## src/rtl/seg_pkg.sv

```systemverilog
// rtl/seg_pkg.sv - shared types and hex segment table for the display scanner
package seg_pkg;

  typedef enum logic [1:0] {
    OFF   = 2'd0,
    LOAD  = 2'd1,
    SHOW  = 2'd2,
    BLANK = 2'd3
  } state_t;

  localparam int SEG_W = 7;

  // Segment patterns {a,b,c,d,e,f,g} for hex digits 0..F, entry 0 leftmost.
  localparam logic [0:15][SEG_W-1:0] SEG_TABLE = {
    7'h7E, 7'h30, 7'h6D, 7'h79, 7'h33, 7'h5B, 7'h5F, 7'h70,
    7'h7F, 7'h73, 7'h77, 7'h1F, 7'h4E, 7'h3D, 7'h4F, 7'h47
  };

endpackage

```

## src/rtl/hex7seg.sv

```systemverilog
// rtl/hex7seg.sv - combinational hex nibble to 7-segment decoder
module hex7seg
  import seg_pkg::*;
(
  input  logic [3:0]       nib,
  output logic [SEG_W-1:0] seg
);

  // Pure table lookup; the controller registers the result.
  always_comb begin
    seg = SEG_TABLE[nib];
  end

endmodule

```

## src/rtl/seg_scan_ctrl.sv

```systemverilog
// rtl/seg_scan_ctrl.sv - multiplexed 7-segment scanner; SEG_SCAN_LZ_BLANK_EN adds leading-zero blanking
module seg_scan_ctrl
  import seg_pkg::*;
#(
  parameter int NUM_DIGITS   = 4,
  parameter int DWELL_CYCLES = 50000,
  parameter int BLANK_CYCLES = 500
) (
  input  logic                    CLK,
  input  logic                    CLR,
  input  logic                    EN,
  input  logic [4*NUM_DIGITS-1:0] DATA,
  input  logic [NUM_DIGITS-1:0]   DP,
  output logic [SEG_W-1:0]        seg,
  output logic                    dp_out,
  output logic [NUM_DIGITS-1:0]   DIG,
  output logic                    frame_start
);

  localparam int TMAX = (DWELL_CYCLES > BLANK_CYCLES) ?
                        ((DWELL_CYCLES > 2) ? DWELL_CYCLES : 2) :
                        ((BLANK_CYCLES > 2) ? BLANK_CYCLES : 2);
  localparam int TW = $clog2(TMAX);
  localparam int IW = $clog2(NUM_DIGITS);

  localparam logic [TW-1:0] DWELL_LAST = TW'(DWELL_CYCLES - 1);
  localparam logic [TW-1:0] BLANK_LAST = TW'((BLANK_CYCLES > 0) ? BLANK_CYCLES - 1 : 0);
  localparam logic [IW-1:0] IDX_LAST   = IW'(NUM_DIGITS - 1);
  localparam logic [NUM_DIGITS-1:0] DIG_ONE = {{(NUM_DIGITS-1){1'b0}}, 1'b1};

  state_t                  state, state_n;
  logic [IW-1:0]           idx, idx_n;
  logic [TW-1:0]           timer, timer_n;
  logic [4*NUM_DIGITS-1:0] frame_data;
  logic [NUM_DIGITS-1:0]   frame_dp;
  logic                    snap;

  logic [3:0]              nib;
  logic [SEG_W-1:0]        dec;
  logic                    suppress;
  logic [SEG_W-1:0]        seg_n;
  logic                    dp_n;
  logic [NUM_DIGITS-1:0]   dig_n;
  logic                    fs_n;

`ifdef SEG_SCAN_LZ_BLANK_EN
  logic [NUM_DIGITS-1:0]   lz_mask;
  logic [NUM_DIGITS-1:0]   lz_mask_n;

  // A digit above 0 is blank when it and every digit to its left are zero.
  always_comb begin
    logic all_zero;
    all_zero  = 1'b1;
    lz_mask_n = '0;
    for (int i = NUM_DIGITS - 1; i >= 1; i--) begin
      all_zero     = all_zero & (DATA[4*i +: 4] == 4'h0);
      lz_mask_n[i] = all_zero;
    end
  end

  // Suppression mask is captured alongside the frame snapshot.
  always_ff @(posedge CLK) begin
    if (CLR) begin
      lz_mask <= '0;
    end else if (snap) begin
      lz_mask <= lz_mask_n;
    end
  end

  assign suppress = lz_mask[idx_n];
`else
  assign suppress = 1'b0;
`endif

  // Single shared decoder, fed with the nibble of the digit about to be driven.
  assign nib = frame_data[{idx_n, 2'b00} +: 4];

  hex7seg u_hex7seg (
    .nib (nib),
    .seg (dec)
  );

  // Next state, digit index, timer, and registered-output values.
  always_comb begin
    state_n = state;
    idx_n   = idx;
    timer_n = timer;
    if (!EN) begin
      state_n = OFF;
      idx_n   = '0;
      timer_n = '0;
    end else begin
      case (state)
        OFF: begin
          state_n = LOAD;
          idx_n   = '0;
          timer_n = '0;
        end
        LOAD: begin
          state_n = SHOW;
          idx_n   = '0;
          timer_n = '0;
        end
        SHOW: begin
          if (timer == DWELL_LAST) begin
            timer_n = '0;
            if (BLANK_CYCLES == 0) begin
              if (idx == IDX_LAST) begin
                state_n = LOAD;
                idx_n   = '0;
              end else begin
                state_n = SHOW;
                idx_n   = idx + 1'b1;
              end
            end else begin
              state_n = BLANK;
            end
          end else begin
            timer_n = timer + 1'b1;
          end
        end
        BLANK: begin
          if (timer == BLANK_LAST) begin
            timer_n = '0;
            if (idx == IDX_LAST) begin
              state_n = LOAD;
              idx_n   = '0;
            end else begin
              state_n = SHOW;
              idx_n   = idx + 1'b1;
            end
          end else begin
            timer_n = timer + 1'b1;
          end
        end
        default: begin
          state_n = OFF;
          idx_n   = '0;
          timer_n = '0;
        end
      endcase
    end

    // Snapshot is taken on the edge that enters LOAD, coinciding with frame_start.
    snap  = (state_n == LOAD);
    fs_n  = (state_n == LOAD);
    dig_n = (state_n == SHOW) ? (DIG_ONE << idx_n) : '0;
    dp_n  = (state_n == SHOW) ? frame_dp[idx_n] : 1'b0;
    seg_n = ((state_n == SHOW) && !suppress) ? dec : '0;
  end

  // State, index and timer registers.
  always_ff @(posedge CLK) begin
    if (CLR) begin
      state <= OFF;
      idx   <= '0;
      timer <= '0;
    end else begin
      state <= state_n;
      idx   <= idx_n;
      timer <= timer_n;
    end
  end

  // Frame snapshot; held through OFF so only LOAD ever refreshes it.
  always_ff @(posedge CLK) begin
    if (CLR) begin
      frame_data <= '0;
      frame_dp   <= '0;
    end else if (snap) begin
      frame_data <= DATA;
      frame_dp   <= DP;
    end
  end

  // Output registers, updated on the same edge as the state.
  always_ff @(posedge CLK) begin
    if (CLR) begin
      seg         <= '0;
      dp_out      <= 1'b0;
      DIG         <= '0;
      frame_start <= 1'b0;
    end else begin
      seg         <= seg_n;
      dp_out      <= dp_n;
      DIG         <= dig_n;
      frame_start <= fs_n;
    end
  end

endmodule

```

## config.mk

```make
export PLATFORM = ihp-sg13g2
export DESIGN_NAME = seg_scan_ctrl
export DESIGN_NICKNAME = d
export VERILOG_FILES = /design/src/rtl/seg_pkg.sv /design/src/rtl/hex7seg.sv /design/src/rtl/seg_scan_ctrl.sv
export SDC_FILE = /design/constraint.sdc
export NUM_CORES = 1
export LEC_CHECK = 0
export ABC_AREA = 1
export BUFFER_PORTS_ARGS = -buffer_cell sg13g2_buf_2
export CAP_MARGIN = 40
export CORE_ASPECT_RATIO = 1.25
export CORE_MARGIN = 20
export CORE_UTILIZATION = 29
export CTS_CLUSTER_DIAMETER = 30
export DETAILED_ROUTE_END_ITERATION = 10
export GPL_TIMING_DRIVEN = 1
export PLACE_DENSITY = 0.53
export SYNTH_ARGS = -nofsm -noshare
export SYNTH_HDL_FRONTEND = slang
export SYNTH_SLANG_ARGS = --single-unit
```

## constraint.sdc

```tcl
create_clock -name CLK -period 1.8 [get_ports CLK]
set_clock_uncertainty 0.05 [all_clocks]
set_input_delay 0.18 -clock CLK [delete_from_list [all_inputs] [get_ports CLK]]
set_output_delay 0.18 -clock CLK [all_outputs]
set_load 0.01 [all_outputs]
```

==> results of run 1 <==
-- stage by stage --
| stage | hold WS [ns] | instance area [µm²] | utilization, % |
|---|---|---|---|
| after floorplan | 0.186 | 5430 | - |
| after global placement | 0.222 | 5800 | 34.3 |
| after detailed placement | 0.230 | 5800 | 34.3 |
| after CTS | 0.111 | 6030 | 35.7 |
| after global routing | 0.115 | 6170 | 36.6 |
| final | 0.115 | 6170 | 36.6 |
-- timing repair --
| item | in CTS | in global routing |
|---|---|---|
| setup buffers | 0 | 9 |
| resized for setup | 0 | 24 |
| endpoints found under the setup margin | 0 | 7 |
-- state kept, by name, indices dropped and copies added, names as in the netlist --
signal,cells
seg,7
timer,16
frame_start,1
frame_data,16
idx,2
frame_dp,4
DIG,4
dp_out,1
state,2
-- cell families (layout without fill, tap and decap cells) --
group                     count (synthesis)  in the layout
other                                     1             53
and+or+nand+nor                         177            177
xor gates and xnor gates                  3              3
AOI/OAI and AO/OA                        58             58
buffers and inverters                    60            124
DFF                                      53             53
-- final timing paths --
| path | startpoint | depth (start not counted) | end | slack, ns |
|---|---|---|---|---|
| max | timer[4]$_SDFF_PP0_ | 17 | seg[6]$_SDFF_PP0_ | 0.16 |
| min | CLR | 2 | state[0]$_SDFF_PP0_ | 0.11 |
| max reg2reg | timer[4]$_SDFF_PP0_ | 17 | seg[6]$_SDFF_PP0_ | 0.16 |
| min reg2reg | timer[0]$_SDFF_PP0_ | 1 | timer[0]$_SDFF_PP0_ | 0.22 |
-- synth_stat cells, drive strengths merged --
library cell  count  area (µm²)
buf              11         107
nand2b            2        18.1
a21oi            29         269
o21ai            28         254
nor2             52         410
xnor2             2        29.0
and3              1        12.7
nand3            16         145
nor2b             8        83.5
tiehi             1        7.26
nor3             18         171
nand4             3        32.7
nand2            75         599
inv              49         272
a21o              1        12.7
xor2              1        14.5
nor4              1        10.9
dfrbpq           53        2600
and2              1        9.07
-- critical path, stage by stage (launching register included) --
cell	delay, ns
dfrbpq_2	0.20
inv_1	0.04
nor2_1	0.06
nand2_1	0.07
nor2_2	0.06
nand3_1	0.14
a21oi_2	0.12
nand2_2	0.14
buf_1	0.10
nand2_1	0.03
nand2_1	0.05
nand2_1	0.06
inv_1	0.05
nor2_2	0.11
buf_1	0.09
nand2_1	0.05
nor2b_1	0.06
nor2_1	0.04
-- metal layers --
layer	GRT usage [%]	wire length [µm]	vias to the layer above
Metal3	6.17	3480	19
Metal1	-	-	1339
Metal4	0	73	0
Metal2	10.6	5100	976
Metal5	0	0	-
-- final cells by class --
class	instances	share of cell area (%)
sequential	53	42.3
tie	53	6.23
multi-input combinational	238	34.1
clock buffer	9	3.44
timing repair buffer	63	9.29
inverter	49	4.44
clock inverter	3	0.264
-- power groups by stage --
| stage | Combinational [mW] | Clock [mW] | Sequential [mW] |
|---|---|---|---|
| after floorplan | 0.111 | 0 | 1.68 |
| after global placement | 0.161 | 0 | 1.68 |
| after detailed placement | 0.164 | 0 | 1.68 |
| after CTS | 0.165 | 0.688 | 1.66 |
| after global routing | 0.194 | 0.730 | 1.66 |
| final | 0.170 | 0.658 | 1.66 |
==> results.yml, run 1 <==
yosys:
  syn_area_mm2: 0.00505
  synth-xor-area-share_pct: 0.862
  yosys_warnings: 1
  avgSynthCellArea_um2: 14.4
  yosys.cell_types.count: 28
  synthCells: 352
  ys_ff_latch: 53
  synth_comb_area_leader: "simple AND/OR/NAND/NOR gates"
  synthSimpleGateAreaFrac_pct: 29.5
  yosysSeqAreaShare_pct: 51.4
  synth-compound-area-share_pct: 10.6
  muxShareOfSynthArea_pct: 0
placement:
  dpl_worst_slack_ns: 0.108
  io_buffer_count: 35
  hpwlAfterDp_um: 7020
  placed_cells: 447
  gp_congestion: 0.502
timing:
  slew_viol_final: 0
  drv_fanout: 0
  worstMarginPinSlew_ns: 0.186
  fin_crit_ns: 1.64
  finalCritPeriodShare_pct: 90.8
  max-slew-margin-rel_pct: 92.6
  tns_ns: 0
  max_freq_ghz: 0.612
  layout_setup_ws_ns: 0.165
  setup_violations: 0
  finalHoldViolCount: 0
power:
  total_power_mw: 2.49
  p_clk_share_pct: 26.4
  p_leak_nw: 685
  switching_power_uw: 402
  ir_drop_mv: 5.06
  pwr-share-comb_pct: 6.8
  internal-power_mw: 2.09
  p_per_area_mw_per_mm2: 403
  p_seq_share_pct: 66.8
  sw_frac_of_total_pct: 16.1
run:
  cap_viol_max_count: 0
floorplan:
  floorplan.io_pins: 36
  die_x_um: 158
  std_cell_rows: 38
  die-area_mm2: 0.0297
  tapCellCount: 0
  die_h_um: 188
  start_util_pct: 29.9
  core_mm2: 0.0169
clock_network:
  htreeDepth: 3
  clkSlewWorstSetupHoldPaths_ns: 0.03
  clock_path_buffers: 2
  cts_buffers: 9
  cts_tree: "built"
  root_buffer: "buf_8"
  clk_latency_ns: 0.18
  cts_num_sinks: 53
  holdBufCountCts: 0
route:
  vias: 2334
  drt_pre_antenna_iters: 4
  avgRoutedWirePerCell_um: 18.5
  wirelength_um: 8660
  drtAntennaViolNets: 0
  vias_per_cell: 4.99
  first_iter_violations: 77
  drc: 0
critical_path:
  critical_path_class: "register to register"
  cp_max_fo: 8
  startpoint_type: "register"
  critPathArrivalTime_ns: 1.65
  end_kind: "register"
  critPathRequiredTime_ns: 1.81
layout:
  nNetsFinal: 490
  drive_above_1_share_pct: 20.9
  areaGrowthSynthToFinish_pct: 22.2
  fillers: 1132
  antenna_cells_inserted: 0
  layout_common_cells: "tiehi (53), nand2_1 (53), inv_1 (50), dfrbpq_1 (46), nor2_1 (42)"
  multi_input_area_mm2: 0.00210
  final_cells: 468
  seq_area_mm2: 0.00261
grt:
  antenna_found_initial: 0
  grt_use_total_pct: 4.10
  grt_max_degree: 9
  grt-ovfl-total: 0
  grt_pass1_vias: 2320
  grt_pass1_wl_um: 13700
status:
  status: "finished clean"
hold_path:
  hold_path.class: "primary input to register"
(Power assumes the default switching activity.)
==> run 2: changes to the inputs <==
--- a/config.mk
+++ b/config.mk
@@ -17,4 +17,5 @@
 export PLACE_DENSITY = 0.53
 export SYNTH_ARGS = -nofsm -noshare
 export SYNTH_HDL_FRONTEND = slang
+export SYNTH_HIERARCHICAL = 1
 export SYNTH_SLANG_ARGS = --single-unit
==> run 2 against run 1 <==
  * First-iteration DRC count down 32%
  * Critical path depth unchanged
  * Synthesized area is 1.8% higher
  * Register-to-register slack lost 0.12 ns
  * Largest cell class unchanged
  * Flip-flop and latch count unchanged
  * Worst hold slack improved by 0.012 ns
  * Power grew 1.9%
  * Wire length grew 1.4%
  * Cell area grew 5.2%
  * Count of clock-buffer cells in the layout unchanged
  * Fmax decreased by 6.9%
==> results.yml, run 2 <==
status:
  status: "finished clean"
critical_path:
  r2r_start: "timer[6]$_SDFF_PP0_"
  end_kind: "register"
  crit_start: "timer[6]$_SDFF_PP0_"
  crit_path_end: "seg[3]$_SDFF_PP0_"
  critPathArrivalTime_ns: 1.76
  startpoint_type: "register"
  cp_max_fo: 8
  critical_path_class: "register to register"
  reg2reg_depth: 17
  critPathRequiredTime_ns: 1.80
  reg2reg_slack_ns: 0.04
  reg2reg_to: "seg[3]$_SDFF_PP0_"
run:
  cap_viol_max_count: 0
grt:
  grt_max_degree: 9
  grt_use_total_pct: 4.06
  antenna_found_initial: 0
  grt_pass1_wl_um: 13900
  grt_pass1_vias: 2400
  grt-ovfl-total: 0
layout:
  final_common_cell: "nand2_1"
  nNetsFinal: 509
  areaGrowthSynthToFinish_pct: 26.3
  seq_area_mm2: 0.00260
  multi_input_area_mm2: 0.00222
  antenna_cells_inserted: 0
  final_cells: 487
  biggestRegsByFlops: "frame_data (16), timer (16), seg (7)"
  fin_util_pct: 38.2
  fillers: 1109
  layout_common_cells: "nand2_1 (67), tiehi (53), dfrbpq_1 (49), inv_1 (41), buf_1 (39)"
  drive_above_1_share_pct: 20.3
route:
  first_iter_violations: 52
  dr_wl_metal4_um: 53
  drtAntennaViolNets: 0
  highest_layer: "Metal4"
  drc: 0
  metal3_length_um: 3620
  drt_pre_antenna_iters: 4
  wirelength_um: 8780
  wl_metal2_um: 5110
  avgRoutedWirePerCell_um: 18.0
  vias_per_cell: 4.87
  vias: 2372
yosys:
  yosys.cell_types.count: 30
  muxShareOfSynthArea_pct: 0
  synthTopCellsByArea: "dfrbpq_1 (50%), nand2_1 (11%), nand3b_1 (5.4%)"
  yosys.area.top_type: "dfrbpq_1"
  avgSynthCellArea_um2: 14.6
  ys.flop_type: "dfrbpq_1"
  synth_top_area_share_pct: 50.5
  synth_comb_area_leader: "simple AND/OR/NAND/NOR gates"
  synth-compound-area-share_pct: 7.16
  ys_ff_latch: 53
  yosys_warnings: 4
  synthCells: 353
  syn_area_mm2: 0.00515
  synthSimpleGateAreaFrac_pct: 32.5
  synth.most_common_cell: "nand2_1"
  yosysSeqAreaShare_pct: 50.5
  ys_top_cells_by_count: "nand2_1 (81), dfrbpq_1 (53), inv_1 (42), nor2_1 (35), a21oi_1 (28)"
  synth-xor-area-share_pct: 1.97
timing:
  finalCritPeriodShare_pct: 97.6
  fin_crit_ns: 1.76
  max_freq_ghz: 0.569
  max-slew-margin-rel_pct: 90.8
  drv_fanout: 0
  slew_viol_final: 0
  finalHoldViolCount: 0
  rsz0062_at_grt: "true"
  setup_violations: 0
  worstMarginPinSlew_ns: 0.231
hold_path:
  hold_path.class: "primary input to register"
  worstHoldStart: "CLR"
clock_network:
  root_buffer: "buf_8"
  cts_buffers: 9
  cts_num_sinks: 53
  clkSlewWorstSetupHoldPaths_ns: 0.03
  cts_tree: "built"
  clk_latency_ns: 0.18
  clock_path_buffers: 2
  htreeDepth: 3
placement:
  io_buffer_count: 35
  hpwlAfterDp_um: 7040
  gp_congestion: 0.506
  placed_cells: 464
power:
  p_leak_nw: 682
  ir_drop_mv: 7.42
  p_per_area_mw_per_mm2: 391
floorplan:
  floorplan.io_pins: 36
  die-area_mm2: 0.0301
  tapCellCount: 0
  std_cell_rows: 38
  die_x_um: 159
  core_mm2: 0.0170
  die_h_um: 189
  start_util_pct: 30.2
==> run 2: cell types whose count changed after synthesis, sizes merged, moves of 2 or more <==
| cell | change |
|---|---|
| nand2 | +13 |
| nand3b | +22 |
| nand4 | -2 |
| nor2 | -13 |
| nor3 | -3 |
| o21ai | -21 |
| xnor2 | +5 |
==> run 2: area by class of cell <==
cell class	count	share of cell area, %
clock inverter	3	0.251
sequential	53	40.1
timing repair buffer	81	11.6
multi-input combinational	240	34.2
clock buffer	9	3.27
inverter	48	4.75
tie	53	5.92
==> run 2: how the worst min path moves through the flow <==
stage | endpoint | slack [ns] | cells after the start
6_report | idx[0]$_SDFF_PP0_ | 0.13 | 2
5_1_grt | state[0]$_SDFF_PP0_ | 0.13 | 2
4_1_cts | idx[0]$_SDFF_PP0_ | 0.12 | 2
3_5_place_dp | timer[0]$_SDFF_PP0_ | 0.23 | 1
3_3_place_gp | timer[0]$_SDFF_PP0_ | 0.22 | 1
2_1_floorplan | frame_start$_SDFF_PP0_ | 0.19 | 1
==> run 2: layer usage <==
metal	GRT usage (%)	vias up
Metal1	-	1375
Metal2	10.5	984
Metal3	6.25	13
Metal4	0	0
Metal5	0	-
==> run 2: kinds of logic after synthesis <==
group,count (synthesis)
compound gates,39
xor+xnor,7
buf+inv,59
flops,53
other cells,1
simple gates,194
==> run 2: what timing repair did <==
action	CTS	global route
hold buffers	0	0
cloned	0	0
pin swaps	1	17
gates resized for setup	3	32
endpoints found under the setup margin	2	7
setup buffers	1	10
==> run 2: critical path, cell delays in order, from the launching register on <==
cell and delay [ns]:
dfrbpq_1 0.19, nand2_2 0.06, nor2_2 0.08, inv_2 0.04, nor2_2 0.08, nand3_1 0.15, a21oi_2 0.10, nand2_2 0.12
buf_8 0.12, o21ai_1 0.11, nand2_1 0.08, nand2_2 0.04, buf_8 0.09, nand2_2 0.07, nand2_2 0.05, nand3_1 0.08
nand2_1 0.05, nor2b_1 0.09
==> run 2: per-stage QoR <==
step	setup TNS (ns)	hold slack [ns]	power [mW]	area [µm²]	setup slack [ns]
floorplan	0	0.186	1.82	5520	0.107
global placement	-0.0196	0.219	1.87	6020	-0.0196
detailed placement	-0.0273	0.227	1.88	6020	-0.0273
CTS	0	0.122	2.54	6280	0.00693
global route	-0.608	0.131	2.63	6500	-0.104
finish	0	0.127	2.54	6500	0.0435
==> run 2: report_power, final <==
group / switching, mW / internal, mW
clock: 0.284 / 0.373
sequential: 0.00858 / 1.65
combinational: 0.124 / 0.0971
total: 0.416 / 2.12
==> run 3: changes to the inputs <==
--- a/config.mk
+++ b/config.mk
@@ -5,7 +5,6 @@
 export SDC_FILE = /design/constraint.sdc
 export NUM_CORES = 1
 export LEC_CHECK = 0
-export ABC_AREA = 1
 export BUFFER_PORTS_ARGS = -buffer_cell sg13g2_buf_2
 export CAP_MARGIN = 40
 export CORE_ASPECT_RATIO = 1.25
@@ -14,7 +13,7 @@
 export CTS_CLUSTER_DIAMETER = 30
 export DETAILED_ROUTE_END_ITERATION = 10
 export GPL_TIMING_DRIVEN = 1
-export PLACE_DENSITY = 0.53
+export PLACE_DENSITY = 0.54
 export SYNTH_ARGS = -nofsm -noshare
 export SYNTH_HDL_FRONTEND = slang
 export SYNTH_HIERARCHICAL = 1
==> constraint.sdc (replaced) <==
create_clock -name CLK -period 1.4 [get_ports CLK]
set_clock_uncertainty 0.05 [all_clocks]
set_input_delay 0.14 -clock CLK [delete_from_list [all_inputs] [get_ports CLK]]
set_output_delay 0.14 -clock CLK [all_outputs]
set_load 0.01 [all_outputs]
==> run 3 against run 2 <==
  * The flow now finishes with violations (negative setup slack)
  * Largest power group unchanged
  * Critical path type unchanged
  * Highest routed layer unchanged
  * Sequential share of layout area shrank 6.3 points
  * Worst hold slack lost 0.045 ns
  * Non-clock buffer count grew 77
==> results.yml, run 3 <==
layout:
  antenna_cells_inserted: 0
  nNetsFinal: 563
  drive_above_1_share_pct: 33.4
  areaGrowthSynthToFinish_pct: 37.5
  final_common_cell: "buf_1"
  layout_common_cells: "buf_1 (87), buf_2 (55), tiehi (53), dfrbpq_1 (45), nand2_2 (42)"
  biggestRegsByFlops: "frame_data (16), timer (16), seg (7)"
  final_cells: 545
yosys:
  yosys_warnings: 4
  synthCells: 335
  ys_top_cells_by_count: "dfrbpq_1 (53), nand2_2 (40), nor2_1 (26)"
  synth.most_common_cell: "dfrbpq_1"
  avgSynthCellArea_um2: 16.8
  yosys.cell_types.count: 39
  ys.flop_type: "dfrbpq_1"
  syn_area_mm2: 0.00562
  synthTopCellsByArea: "dfrbpq_1 (46%), nand2_2 (7.7%), a21oi_2 (5.4%)"
  ys_ff_latch: 53
  yosys.area.top_type: "dfrbpq_1"
  synth_top_area_share_pct: 46.2
  yosysSeqAreaShare_pct: 46.2
hold_path:
  hold_path.class: "primary input to register"
grt:
  grt-ovfl-total: 0
  grt_pass1_wl_um: 18200
  grt_max_degree: 9
  antenna_found_initial: 0
  grt_use_total_pct: 4.96
  grt_pass1_vias: 2936
power:
  sw_frac_of_total_pct: 16.2
  ir_drop_mv: 5.85
  total_power_mw: 3.26
  switching_power_uw: 528
  p_leak_nw: 724
  p_clk_share_pct: 27.4
  internal-power_mw: 2.74
  p_seq_share_pct: 65.1
  pwr-share-comb_pct: 7.5
  p_per_area_mw_per_mm2: 422
placement:
  gp_congestion: 0.488
  io_buffer_count: 35
  placed_cells: 513
  dpl_worst_slack_ns: -0.568
  hpwlAfterDp_um: 8870
clock_network:
  cts_buffers: 9
  clock_path_buffers: 2
  root_buffer: "buf_8"
  cts_tree: "built"
  cts_num_sinks: 53
  holdBufCountCts: 0
  htreeDepth: 3
  clk_latency_ns: 0.18
  clkSlewWorstSetupHoldPaths_ns: 0.03
timing:
  finalHoldViolCount: 0
  slew_viol_final: 0
  layout_setup_ws_ns: -0.597
  setup_violations: 33
  worstMarginPinSlew_ns: 0.241
  finalCritPeriodShare_pct: 143
  max-slew-margin-rel_pct: 90.4
  drv_fanout: 0
  max_freq_ghz: 0.501
  fin_crit_ns: 2.00
  rsz0062_at_grt: "true"
  holdWs_ns: 0.0813
floorplan:
  floorplan.io_pins: 36
  start_util_pct: 29.9
  die_h_um: 196
  std_cell_rows: 40
  core_mm2: 0.0188
  die_x_um: 165
  tapCellCount: 0
  die-area_mm2: 0.0322
route:
  vias: 2895
  drt_pre_antenna_iters: 4
  vias_per_cell: 5.31
  wirelength_um: 11400
  first_iter_violations: 93
  avgRoutedWirePerCell_um: 20.8
  drtAntennaViolNets: 0
  drc: 0
critical_path:
  cp_max_fo: 8
  critical_path_class: "register to register"
  critPathRequiredTime_ns: 1.42
  startpoint_type: "register"
  end_kind: "register"
  critPathArrivalTime_ns: 2.01
status:
  failed_checks: "negative setup slack"
  status: "finished, violations left"
run:
  cap_viol_max_count: 0
[run 3: worst max-delay path: stages, from the launching register on]
cell      delay, ns
dfrbpq_2       0.18
or4_1          0.22
buf_1          0.08
or3_1          0.15
nor3_2         0.14
buf_2          0.11
nand3b_1       0.07
nand4_1        0.14
a221oi_1       0.18
buf_2          0.15
nor2b_2        0.15
a21oi_2        0.07
mux2_1         0.12
and2_1         0.07
[run 3: path summary, 6_finish.rpt]
check | from | to | slack (ns) | cells after the start
hold / removal | DP[2] | frame_dp[2]$_SDFFE_PP0P_ | 0.08 | 3
setup / recovery | timer[13]$_SDFF_PP0_ | seg[3]$_SDFF_PP0_ | -0.60 | 13
hold reg to reg | frame_data[14]$_SDFFE_PP0P_ | frame_data[14]$_SDFFE_PP0P_ | 0.25 | 2
setup reg to reg | timer[13]$_SDFF_PP0_ | seg[3]$_SDFF_PP0_ | -0.60 | 13
[run 3: area by class of cell]
type / count / area [µm²]
Timing Repair Buffer: 158 / 1570
Clock buffer: 13 / 241
Inverter: 12 / 79.8
Multi-Input combinational cell: 253 / 2840
Sequential cell: 53 / 2610
Tie cell: 53 / 385
Fill cell: 1215 / 11100
Clock inverter: 3 / 16.3
[run 3: kinds of logic after synthesis]
logic type	after synthesis	synth area share (%)
compound gates	63	13.0
simple gates	171	30.3
flops	53	46.2
other cells	1	0.129
xor+xnor	16	4.13
buf+inv	28	5.26
mux	3	1.00
[run 3: power groups by stage]
| stage | clock network, mW | logic (mW) | registers, mW |
|---|---|---|---|
| 2_1_floorplan | 0 | 0.141 | 2.14 |
| 3_3_place_gp | 0 | 0.235 | 2.14 |
| 3_5_place_dp | 0 | 0.238 | 2.15 |
| 4_1_cts | 0.929 | 0.241 | 2.12 |
| 5_1_grt | 0.986 | 0.272 | 2.13 |
| 6_report | 0.894 | 0.245 | 2.13 |
[run 3: per-stage QoR]
| stage | area (µm²) | utilization (%) | setup TNS [ns] |
|---|---|---|---|
| 4_1_cts | 7510 | 40.0 | -7.68 |
| 5_1_grt | 7740 | 41.2 | -13.21 |
| 3_3_place_gp | 7130 | 37.9 | -7.03 |
| 6_report | 7740 | 41.2 | -9.55 |
| 3_5_place_dp | 7130 | 37.9 | -8.00 |
| 2_1_floorplan | 6020 | - | -4.30 |
[run 3: routing by layer]
| metal | global-route usage, % | routed length [µm] | up-vias |
|---|---|---|---|
| Metal3 | 7.09 | 4330 | 63 |
| Metal1 | - | - | 1567 |
| Metal2 | 13.3 | 6520 | 1265 |
| Metal4 | 0.0824 | 507 | 0 |
| Metal5 | 0 | 0 | - |
[run 3: timing repair]
| item | in CTS | in global routing |
|---|---|---|
| endpoints found under the hold margin | 0 | 0 |
| gates resized for setup | 15 | 24 |
| pin swaps | 10 | 23 |
| endpoints found under the setup margin | 42 | 48 |
| setup buffers | 6 | 13 |
